[src/rtl/robo_nav_ctrl.sv]
// robo_nav_ctrl: navigation FSM between the sensor front-end and the motor/collector drivers.
// Latency: sensors sampled on a clock edge are reflected on the registered outputs right after that edge.
// Backpressure: none; sensors are level inputs sampled every cycle and the outputs are level commands.
//
// Ports:
//   clock, reset (async, active-high)    - clocking / reset
//   start                                - leave STANDBY (only looked at in STANDBY)
//   head, left, under, barrier           - obstacle ahead, wall on left, cliff, debris ahead
//   avancar, girar, girar_esq            - forward drive, one-cycle turn pulse, turn is CCW
//   recolher_entulho                     - collector active
//   direcao [DIR_W-1:0]                  - current heading (clockwise encoding)
//   standby, parado                      - idle / latched stop indicators
//   fault_code [1:0]                     - 00 none, 01 cliff, 10 trapped, 11 debris blocked by wall
//   entulho_cnt [CNT_W-1:0]              - completed pickups, saturating
//
// Build option: define ROBO_WALL_FOLLOW_EN to turn left (CCW) out of AVANCAR when the
// left wall disappears. Without it, `left` is ignored and girar_esq stays 0.

module robo_nav_ctrl #(
  parameter int DIR_W       = 2,
  parameter int DIR_INIT    = 0,
  parameter int COLLECT_CYC = 4,
  parameter int CNT_W       = 8
) (
  input  logic             clock,
  input  logic             reset,
  input  logic             start,
  input  logic             head,
  input  logic             left,
  input  logic             under,
  input  logic             barrier,
  output logic             avancar,
  output logic             girar,
  output logic             girar_esq,
  output logic             recolher_entulho,
  output logic [DIR_W-1:0] direcao,
  output logic             standby,
  output logic             parado,
  output logic [1:0]       fault_code,
  output logic [CNT_W-1:0] entulho_cnt
);

  typedef enum logic [2:0] {
    ST_STANDBY    = 3'd0,
    ST_AVANCAR    = 3'd1,
    ST_ROTACIONAR = 3'd2,
    ST_RECOLHER   = 3'd3,
    ST_PARADO     = 3'd4
  } state_t;

  localparam int                COL_W    = (COLLECT_CYC > 1) ? $clog2(COLLECT_CYC) : 1;
  localparam logic [COL_W-1:0]  COL_LOAD = COL_W'(COLLECT_CYC - 1);
  // rot_cnt reaching the number of headings means a full clockwise circle was tried.
  localparam logic [DIR_W:0]    ROT_FULL = (DIR_W + 1)'(2 ** DIR_W);
  localparam logic [CNT_W-1:0]  CNT_MAX  = {CNT_W{1'b1}};
  localparam logic [DIR_W-1:0]  DIR_RST  = DIR_W'(DIR_INIT);

  localparam logic [1:0] FLT_NONE    = 2'b00;
  localparam logic [1:0] FLT_CLIFF   = 2'b01;
  localparam logic [1:0] FLT_TRAPPED = 2'b10;
  localparam logic [1:0] FLT_BLOCKED = 2'b11;

  state_t             r_state;
  logic [DIR_W-1:0]   r_dir;
  logic [DIR_W:0]     r_rot;
  logic [COL_W-1:0]   r_col;
  logic [1:0]         r_fault;
  logic [CNT_W-1:0]   r_cnt;
  logic               r_avancar;
  logic               r_girar;
  logic               r_girar_esq;
  logic               r_recolher;
  logic               r_standby;
  logic               r_parado;

  // Dispatch decision shared by every state that re-evaluates the sensors.
  state_t             w_d_state;
  logic [DIR_W-1:0]   w_d_dir;
  logic [DIR_W:0]     w_d_rot;
  logic [COL_W-1:0]   w_d_col;
  logic [1:0]         w_d_fault;
  logic               w_d_ccw;

  state_t             w_nxt_state;
  logic [DIR_W-1:0]   w_nxt_dir;
  logic [DIR_W:0]     w_nxt_rot;
  logic [COL_W-1:0]   w_nxt_col;
  logic [1:0]         w_nxt_fault;
  logic [CNT_W-1:0]   w_nxt_cnt;
  logic               w_nxt_ccw;
  logic               w_take;

`ifndef ROBO_WALL_FOLLOW_EN
  logic w_unused_left;
  assign w_unused_left = left;
`endif

  always_comb begin
    w_d_state = ST_AVANCAR;
    w_d_dir   = r_dir;
    w_d_rot   = '0;
    w_d_col   = r_col;
    w_d_fault = r_fault;
    w_d_ccw   = 1'b0;
    if (under) begin
      w_d_state = ST_PARADO;
      w_d_fault = FLT_CLIFF;
    end else if (barrier && head) begin
      w_d_state = ST_PARADO;
      w_d_fault = FLT_BLOCKED;
    end else if (barrier) begin
      w_d_state = ST_RECOLHER;
      w_d_col   = COL_LOAD;
    end else if (head && (r_rot == ROT_FULL)) begin
      w_d_state = ST_PARADO;
      w_d_fault = FLT_TRAPPED;
      w_d_rot   = r_rot;
    end else if (head) begin
      w_d_state = ST_ROTACIONAR;
      w_d_dir   = r_dir + 1'b1;
      w_d_rot   = r_rot + 1'b1;
`ifdef ROBO_WALL_FOLLOW_EN
    end else if ((r_state == ST_AVANCAR) && !left) begin
      // Only taken out of AVANCAR, so a left turn is always followed by a re-check.
      w_d_state = ST_ROTACIONAR;
      w_d_dir   = r_dir - 1'b1;
      w_d_ccw   = 1'b1;
`endif
    end
  end

  always_comb begin
    w_nxt_state = r_state;
    w_nxt_dir   = r_dir;
    w_nxt_rot   = r_rot;
    w_nxt_col   = r_col;
    w_nxt_fault = r_fault;
    w_nxt_cnt   = r_cnt;
    w_nxt_ccw   = 1'b0;
    w_take      = 1'b0;
    case (r_state)
      ST_STANDBY:    w_take = start;
      ST_AVANCAR:    w_take = 1'b1;
      ST_ROTACIONAR: w_take = 1'b1;
      ST_RECOLHER: begin
        if (r_col != '0) begin
          // Mid-pickup only a cliff can interrupt; the pickup is then not counted.
          if (under) begin
            w_nxt_state = ST_PARADO;
            w_nxt_fault = FLT_CLIFF;
          end else begin
            w_nxt_col = r_col - 1'b1;
          end
        end else begin
          w_nxt_cnt = (r_cnt == CNT_MAX) ? r_cnt : r_cnt + 1'b1;
          w_take    = 1'b1;
        end
      end
      ST_PARADO:     w_take = 1'b0;
      default:       w_nxt_state = ST_STANDBY;
    endcase
    if (w_take) begin
      w_nxt_state = w_d_state;
      w_nxt_dir   = w_d_dir;
      w_nxt_rot   = w_d_rot;
      w_nxt_col   = w_d_col;
      w_nxt_fault = w_d_fault;
      w_nxt_ccw   = w_d_ccw;
    end
  end

  // State, datapath and decoded outputs all register together so outputs never glitch.
  always_ff @(posedge clock or posedge reset) begin
    if (reset) begin
      r_state     <= ST_STANDBY;
      r_dir       <= DIR_RST;
      r_rot       <= '0;
      r_col       <= '0;
      r_fault     <= FLT_NONE;
      r_cnt       <= '0;
      r_avancar   <= 1'b0;
      r_girar     <= 1'b0;
      r_girar_esq <= 1'b0;
      r_recolher  <= 1'b0;
      r_standby   <= 1'b1;
      r_parado    <= 1'b0;
    end else begin
      r_state     <= w_nxt_state;
      r_dir       <= w_nxt_dir;
      r_rot       <= w_nxt_rot;
      r_col       <= w_nxt_col;
      r_fault     <= w_nxt_fault;
      r_cnt       <= w_nxt_cnt;
      r_avancar   <= (w_nxt_state == ST_AVANCAR);
      r_girar     <= (w_nxt_state == ST_ROTACIONAR);
      r_girar_esq <= (w_nxt_state == ST_ROTACIONAR) && w_nxt_ccw;
      r_recolher  <= (w_nxt_state == ST_RECOLHER);
      r_standby   <= (w_nxt_state == ST_STANDBY);
      r_parado    <= (w_nxt_state == ST_PARADO);
    end
  end

  assign avancar          = r_avancar;
  assign girar            = r_girar;
  assign girar_esq        = r_girar_esq;
  assign recolher_entulho = r_recolher;
  assign direcao          = r_dir;
  assign standby          = r_standby;
  assign parado           = r_parado;
  assign fault_code       = r_fault;
  assign entulho_cnt      = r_cnt;

endmodule
[config.mk]
export PLATFORM = ihp-sg13g2
export DESIGN_NAME = robo_nav_ctrl
export DESIGN_NICKNAME = d
export VERILOG_FILES = /design/src/rtl/robo_nav_ctrl.sv
export SDC_FILE = /design/constraint.sdc
export NUM_CORES = 1
export LEC_CHECK = 0
export ABC_CLOCK_PERIOD_IN_PS = 1100
export BUFFER_PORTS_ARGS = -buffer_cell sg13g2_buf_2
export CAP_MARGIN = 0
export CORE_MARGIN = 22
export CORE_UTILIZATION = 35
export CTS_CLUSTER_SIZE = 7
export DETAILED_ROUTE_END_ITERATION = 10
export GPL_ROUTABILITY_DRIVEN = 0
export MAX_ROUTING_LAYER = Metal4
export PLACE_DENSITY = 0.54
export SLEW_MARGIN = 20
export SYNTH_ARGS = -nofsm -noshare
export SYNTH_HDL_FRONTEND = slang
export SYNTH_SLANG_ARGS = --single-unit
export TNS_END_PERCENT = 50
[constraint.sdc]
create_clock -name clock -period 1.1 [get_ports clock]
set_input_delay 0.055 -clock clock [delete_from_list [all_inputs] [get_ports clock]]
set_output_delay 0.055 -clock clock [all_outputs]
set_load 0.02 [all_outputs]
Word level (Yosys, flattened, before mapping)
Cells that the tools add are included.
{"block": "word_totals", "register_bits": 25, "out_inout_bits": 18, "word_cells": 84, "in_bits": 7}
{"block": "classes", "n_bitwise": 6, "n_mux": 31, "reduce_logical": 16, "n_eq_ne": 16, "n_addsub": 4}
{"cell": "$mux 3", "n": 12}
{"cell": "$mux 2", "n": 16}
{"cell": "$eq 3x2->1 const B", "n": 4}
{"cell": "$reduce_and 6->1", "n": 2}
{"cell": "$eq 3x3->1 const B", "n": 3}
{"cell": "$add 8x1->8 const B", "n": 1}
{"cell": "$eq 8x8->1 const B", "n": 1}
{"cell": "$reduce_bool 2->1", "n": 4}
{"cell": "$eq 3x1->1 const B", "n": 2}
{"cell": "$logic_not 3->1", "n": 2}
{"cell": "$ne 2x2->1 const B", "n": 3}
{"cell": "$not 1->1", "n": 6}
{"cell": "$pmux 3 s2", "n": 1}
{"cell": "$reduce_and 5->1", "n": 1}
{"cell": "$ne 4x4->1 const B", "n": 1}
{"cell": "$reduce_or 4->1", "n": 1}
{"cell": "$add 3x1->3 const B", "n": 1}
{"cell": "$ne 3x2->1 const B", "n": 1}
{"cell": "$ne 3x3->1 const B", "n": 1}
{"cell": "$pmux 1 s3", "n": 1}
{"cell": "$reduce_and 3->1", "n": 1}
{"cell": "$reduce_bool 3->1", "n": 1}
{"cell": "$add 2x1->2 const B", "n": 1}
{"cell": "$logic_and 1x1->1", "n": 2}
{"cell": "other kinds (4)", "n": 4}

Longest topological paths before layout
Gate-level depths: netlist of run 1.
{"block": "depth", "word_depth": 8, "ltp_mapped": 5, "depth_no_buf": 4}

Worst setup path after synthesis of run 1
No wires, ideal clock.
{"block": "synth_path", "path_type": "register -> register", "start": "register r_col[0]", "end": "register r_rot[0]", "path_slack_ns": 0.081, "arrival_ns": 0.901, "path_buffers": 1, "t_required_ns": 0.982, "stages_incl_launch_ff": 6, "period_less_slack_ns": 1.019, "setup_ns": 0.118, "cell_sequence": "dfrbpq_1 > or2_1 > buf_4 > a221oi_1 > and3_2 > mux2_2"}
{"block": "synth_via", "elab_chain_cells": 4}
{"element": "from (decl)", "line": "66", "text": "logic [COL_W-1:0] r_col;"}
{"element": "from (signal assigned)", "line": "191", "text": "r_col <= w_nxt_col;"}
{"element": "$reduce_bool 2->1", "line": "146", "text": "if (r_col != '0) begin"}
{"element": "$mux 1", "line": "146"}
{"element": "$pmux 1 s3", "line": "141", "text": "case (r_state)"}
{"element": "$reduce_and 2->1 (no line)"}
{"element": "to (signal assigned)", "line": "190", "text": "r_rot <= w_nxt_rot;"}
{"element": "to (decl)", "line": "65", "text": "logic [DIR_W:0] r_rot;"}
Every way passes these cells.
A chain may end at the register's enable or synchronous reset.

Worst setup path in the final report of run 1
{"block": "layout_path", "start": "register r_col[1]", "end": "register r_rot[2]"}
The elaborated chain is that of the path after synthesis.

==> impl_results.md, run 1 <==
* Effective utilization at floorplan at 0.367
* Number of setup violations in the final report at 0
* Number of DRC markers in iteration 0 at 38
* Final standard cell utilization of the core at 0.421
* Initial antenna violation count at 0
* CTS tree: built
* Floorplan die area at 15,100 um2
* Sequential area share after synthesis at 0.538
* Reg area at roughly 1200 um2
* Biggest cell delay along the critical path at about 0.19 ns
* Hold Startpoint: under
* Run status: finished clean
* CP Launch Type: flip-flop
* Maximum number of pins on one net before global-route repair at 9
* Metal3 wirelength from detailed routing at about 1.8 mm
* Highest Clock Rate at 981 MHz
* Clock transition time at the flip-flop clock pins of the worst setup and hold paths at 0.04 ns
* Buffers added on ports at 22
* Filler cells at ~380
* Multi-input logic area at 893 um2
* Avg Synthesized Cell Area at 17.1 um2
* Rel. slew slack at 0.907
* End point of the most critical hold path: avancar
* Post-Place Worst Slack at 0.102 ns
* Std-Cell Rows at 20
* Hold path cells at 2
* Insertion delay of the later-clocked pin in the worst-skew pair at 0.19 ns
* Routed length on Metal4 at between 20 and 30 um
* Syn nets at 135
* Reg-to-reg startpoint: r_col[1]
* Worst Skew at 0.00339 ns
* ANT nets after route at 0
* Fraction of layout cells with a size suffix above 1 at 0.198
* CTS H-tree depth at 2
* Cell area after placement at 2410 um2
* Remaining Overflow, GRT at 0
* Worst VDD drop at 6850 uV
* Overall via count from detail_route at 955
* Overall track demand over capacity in global routing at 0.0512
* Setup total negative slack at 0 ns
* Final critical-path share of the clock period at 0.927
* Number of max-capacitance violations reported at 0
* DIE WIDTH at 123 um
* Slew at the pin with the worst max-slew slack at 0.233 ns
* Reg2reg path depth at 6
* Worst reg2reg path endpoint: r_rot[2]
* Via density at slightly below 6
* Static leakage power at 221 nW
* Number of diodes added for antenna fixing at 0
* Total clock sinks at 24
* Well Taps at 0
* Vias in the first global route at about 1,000
* Worst endpoint required time at roughly 1.2 ns
* Final count of hold timing violations at 0
* Count of warnings emitted by yosys at 1
* Max Fanout on Critical Path at 3
* Chain of cells forming the critical path: or2_1 -> a221oi_1 -> buf_2 -> buf_1 -> nand4_1 -> o21ai_1
* Maximum root-to-sink buffer count at 2
* Floorplan core area at 5950 um2
* Number of top-level design ports at 25
* Register bit count reported by yosys at 24
* Post-route cell area at 2510 um2
* Number of unique standard cell types used by synthesis at 30
* Synth Instances at 128
* Setup slack, reg-to-reg at 0.08 ns
* Iteration count of the initial detailed-routing pass at 4
* Post-DP HPWL at approximately 3 mm
* Wire length the detailed router placed on Metal2 at between 2 and 2.5 mm
* Worst EP arrival at 1.08 ns
* Crit path kind: reg -> reg
* Number of nets at the end of the flow at 171
* Synthesized cell area at between 2000 and 2500 um2
* DRT Wirelength at between 3 and 4 mm
* Final routed wire length divided by cell count at 23.9 um
* Final period demand of the worst path at 1.02 ns
* Worst hold path type: in -> reg
* DRC violations left at 0
* Max Transition Viols Final at 0
* Layout overhead on the synthesized area at 14.7%
* Worst path setup slack after routing at 0.0803 ns
* Hold_ws at 0.0435 ns
* Element type at the critical path end: flip-flop
* First-pass GRT wire length at 6.26 mm
* Max-fanout violation count at 0
* Die span in y at about 120 um
* PD cells at 908 nW/um2
* CTS Buf Count at 5
* Clock tree root driver cell: buf_4
* Number of hold buffers added after cts at 0
* Critical Path Slowest Stage Cell: dfrbpq_1
==> cell usage after synthesis <==
library cell,n,share of area
dfrbpq_1,24,0.54
nand2b_1,5,0.021
a21oi_1,6,0.025
a21o_1,2,0.012
and3_1,1,0.0058
inv_1,13,0.032
and2_1,5,0.021
buf_4,2,0.013
tielo,1,0.0033
mux2_2,1,0.0091
nand3b_1,2,0.012
o21ai_1,8,0.033
xnor2_1,4,0.027
nand4_1,4,0.020
nor3_2,1,0.0075
nand3_1,6,0.025
nor4_1,2,0.010
mux2_1,3,0.025
a22oi_1,1,0.0050
nor3_1,4,0.017
a221oi_1,5,0.033
and4_1,1,0.0066
and3_2,1,0.0058
nand2_1,9,0.030
nor2b_1,1,0.0041
buf_1,3,0.010
nor2_1,9,0.030
xor2_1,1,0.0066
or3_1,1,0.0058
or2_1,2,0.0083
==> routing by layer <==
metal   track usage  part of all wire
Metal5            -                 0
Metal4            0            0.0065
Metal3       0.0613              0.47
Metal2       0.0891              0.52
==> how the worst max path moves through the flow <==
stage | from | to | slack [ns] | depth (start not counted)
2_1_floorplan | r_col[0] | r_rot[0] | 0.08 | 5
3_3_place_gp | r_col[1] | r_col[1] | 0.09 | 5
3_5_place_dp | r_col[1] | r_col[1] | 0.10 | 5
4_1_cts | r_col[1] | r_col[1] | 0.08 | 5
5_1_grt | r_col[1] | r_rot[2] | -0.006 | 6
6_report | r_col[1] | r_rot[2] | 0.08 | 6
==> what timing repair did <==
item,4_1_cts,5_1_grt
endpoints found under the setup margin,0,4
setup buffers,0,1
gates resized for setup,0,1
==> cells in the final DEF, fill, tap and decap left out, drive strengths merged, types with 5 or more instances in the layout <==
cell type,instances
buf,39
dfrbpq,24
inv,13
nand2,9
nor2,9
o21ai,8
a21oi,6
nand3,6
and2,5
a221oi,5
nand2b,5
nor3,5
==> critical path: cells and delay by family, from the launching register on <==
| family | cells | cell delay [ns] |
|---|---|---|
| AND/OR/NAND/NOR | 2 | 0.27 |
| buffers and inverters | 2 | 0.22 |
| AO/OA/AOI/OAI | 2 | 0.21 |
| flip-flops | 1 | 0.19 |
==> logic make-up after synthesis <==
group                  after synthesis  synth area share
XOR/XNOR                             5            0.0332
AO/OA/AOI/OAI                       22             0.108
flip-flops                          24             0.538
multiplexers                         4            0.0340
AND/OR/NAND/NOR                     54             0.228
buffers and inverters               18            0.0556
other                                1           0.00332
==> where the power goes <==
| part | internal, mW | total, mW | switching [mW] |
|---|---|---|---|
| Clock | 0.168 | 0.350 | 0.182 |
| Combinational | 0.183 | 0.434 | 0.252 |
| Sequential | 1.41 | 1.49 | 0.0847 |
==> per-stage QoR <==
step / power, mW / instances
after floorplan: 1.78 / 128
after global placement: 1.93 / 156
after detailed placement: 1.94 / 156
after CTS: 2.30 / 161
after global routing: 2.39 / 162
final: 2.28 / 162
==> state kept, by name, summed over array words and instances (netlist names) <==
name	cells
entulho_cnt	8
parado	1
r_rot	3
girar	1
recolher_entulho	1
avancar	1
fault_code	2
r_col	2
direcao	2
r_state	2
standby	1
==> area by class of cell <==
cell class / instances / area share
inverter: 13 / 0.0282
timing repair buffer: 34 / 0.115
tie: 1 / 0.00289
sequential: 24 / 0.469
clock buffer: 5 / 0.0289
multi-input combinational: 85 / 0.356
Power figures use the tool's default switching activity.
==> run 2, diff against run 1 <==
--- a/config.mk
+++ b/config.mk
@@ -13,6 +13,7 @@
 export CTS_CLUSTER_SIZE = 7
 export DETAILED_ROUTE_END_ITERATION = 10
 export GPL_ROUTABILITY_DRIVEN = 0
+export HOLD_SLACK_MARGIN = 0.05
 export MAX_ROUTING_LAYER = Metal4
 export PLACE_DENSITY = 0.54
 export SLEW_MARGIN = 20
==> impl_results.md, run 2 (synthesized netlist as in run 1, its figures left out) <==
* Max Fanout on Critical Path at 3
* Clock tree root driver cell: buf_4
* Total clock sinks at 24
* DIE WIDTH at 123 um
* Clock transition time at the flip-flop clock pins of the worst setup and hold paths at 0.04 ns
* Worst path setup slack after routing at 0.0766 ns
* Number of max-capacitance violations reported at 0
* Static leakage power at 221 nW
* Number of diodes added for antenna fixing at 0
* Overall track demand over capacity in global routing at 0.0513
* Final routed wire length divided by cell count at 23.7 um
* Maximum number of pins on one net before global-route repair at 9
* Maximum root-to-sink buffer count at 2
* Crit path kind: reg -> reg
* Iteration count of the initial detailed-routing pass at 4
* Final standard cell utilization of the core at 0.424
* Std-Cell Rows at 20
* Floorplan core area at 5950 um2
* Die span in y at 123 um
* Overall via count from detail_route at a little under 1,000
* Buffers added on ports at 22
* Post-DP HPWL at 2.99 mm
* Number of nets at the end of the flow at 172
* CTS tree: built
* Number of top-level design ports at 25
* Vias in the first global route at 1,042
* Fraction of layout cells with a size suffix above 1 at 0.196
* Final count of hold timing violations at 0
* Most common cell after layout, fill and taps aside: dfrbpq_1
* Commonest cells after routing, fill and taps aside: 24 x dfrbpq_1, 23 x buf_2, 13 x inv_1, 11 x buf_1
* ANT nets after route at 0
* CTS H-tree depth at 2
* Number of flip-flops in the largest register at 8
* Number of DRC markers in iteration 0 at 32
* Via density at 5.91
* DRT Wirelength at 3.87 mm
* Worst hold path type: in -> reg
* Overall power of the completed layout at approximately 2.3 mW
* Well Taps at 0
* Remaining Overflow, GRT at 0
* Effective utilization at floorplan at 0.367
* Worst EP arrival at between 1 and 1.5 ns
* Floorplan die area at 15,100 um2
* CTS Buf Count at 5
* Max Transition Viols Final at 0
* Insertion delay of the later-clocked pin in the worst-skew pair at 0.19 ns
* Element type at the critical path end: flip-flop
* Max-fanout violation count at 0
* Final period demand of the worst path at approximately 1.0 ns
* First-pass GRT wire length at about 6.3 mm
* Run status: finished clean
* Post-Place Worst Slack at 0.102 ns
* Worst VDD drop at ~6800 uV
* CP Launch Type: flip-flop
* Cell area after placement at 2410 um2
* DRC violations left at 0
* Post-route cell area at between 2000 and 3000 um2
* Initial antenna violation count at 0
* Final critical-path share of the clock period at 0.930
* Worst Skew at 0.00311 ns
* Layout overhead on the synthesized area at 15.4%
* Number of setup violations in the final report at 0
* Worst endpoint required time at 1.17 ns
* Rel. slew slack at 0.907
* PD cells at between 900 and 1000 nW/um2
* Slew at the pin with the worst max-slew slack at 0.234 ns
* Highest Clock Rate at 977 MHz
run 2: changes by cell type in the layout (fill, tap and decap cells not counted), sizes merged:
cell,previous run,this run
dlygate4sd3,0,1
run 2: area by class of cell:
type | instances | area, um2
Clock buffer | 5 | 72.6
Fill cell | 382 | 3430
Inverter | 13 | 70.8
Sequential cell | 24 | 1180
Timing Repair Buffer | 35 | 305
Multi-Input combinational cell | 85 | 893
Tie cell | 1 | 7.26
run 2: power breakdown:
part | switching (mW) | total, mW | internal [mW]
clock | 0.184 | 0.352 | 0.168
sequential | 0.0847 | 1.49 | 1.41
combinational | 0.252 | 0.437 | 0.185
total | 0.521 | 2.28 | 1.76
run 2: per-layer routing:
metal	share of wire	GRT usage	wire length [um]	up-vias
Metal5	0	-	0	-
Metal4	0.0065	0	25	0
Metal3	0.47	0.0620	1820	8
Metal2	0.52	0.0885	2020	427
Metal1	-	-	-	528
run 2: repair_timing:
item	in CTS	in global routing
setup buffers	0	1
hold endpoints to repair	1	0
endpoints found under the setup margin	0	4
hold buffers	1	0
resized for setup	0	1
run 2: critical path: stages (launching register included):
cell	delay (ns)
dfrbpq_1	0.19
or2_1	0.14
a221oi_1	0.16
buf_2	0.12
buf_1	0.10
nand3_1	0.10
o21ai_1	0.09
run 2: worst paths after layout:
kind | start | endpoint | slack, ns | cells past startpoint
min in group asynchronous | reset | entulho_cnt[0] | 0.34 | 3
worst max-delay path | r_col[1] | r_col[1] | 0.08 | 6
worst min register to register | direcao[1] | direcao[1] | 0.29 | 1
worst min-delay path | barrier | r_col[1] | 0.07 | 3
worst max register to register | r_col[1] | r_col[1] | 0.08 | 6
max in group asynchronous | reset | r_col[0] | 0.72 | 3
run 2: stage by stage:
step           hold slack [ns]  setup TNS [ns]  std cells
2_1_floorplan            0.116               0        128
3_3_place_gp             0.256               0        156
3_5_place_dp             0.249               0        156
4_1_cts                 0.0673               0        162
5_1_grt                 0.0659        -0.00498        163
6_report                0.0737               0        163
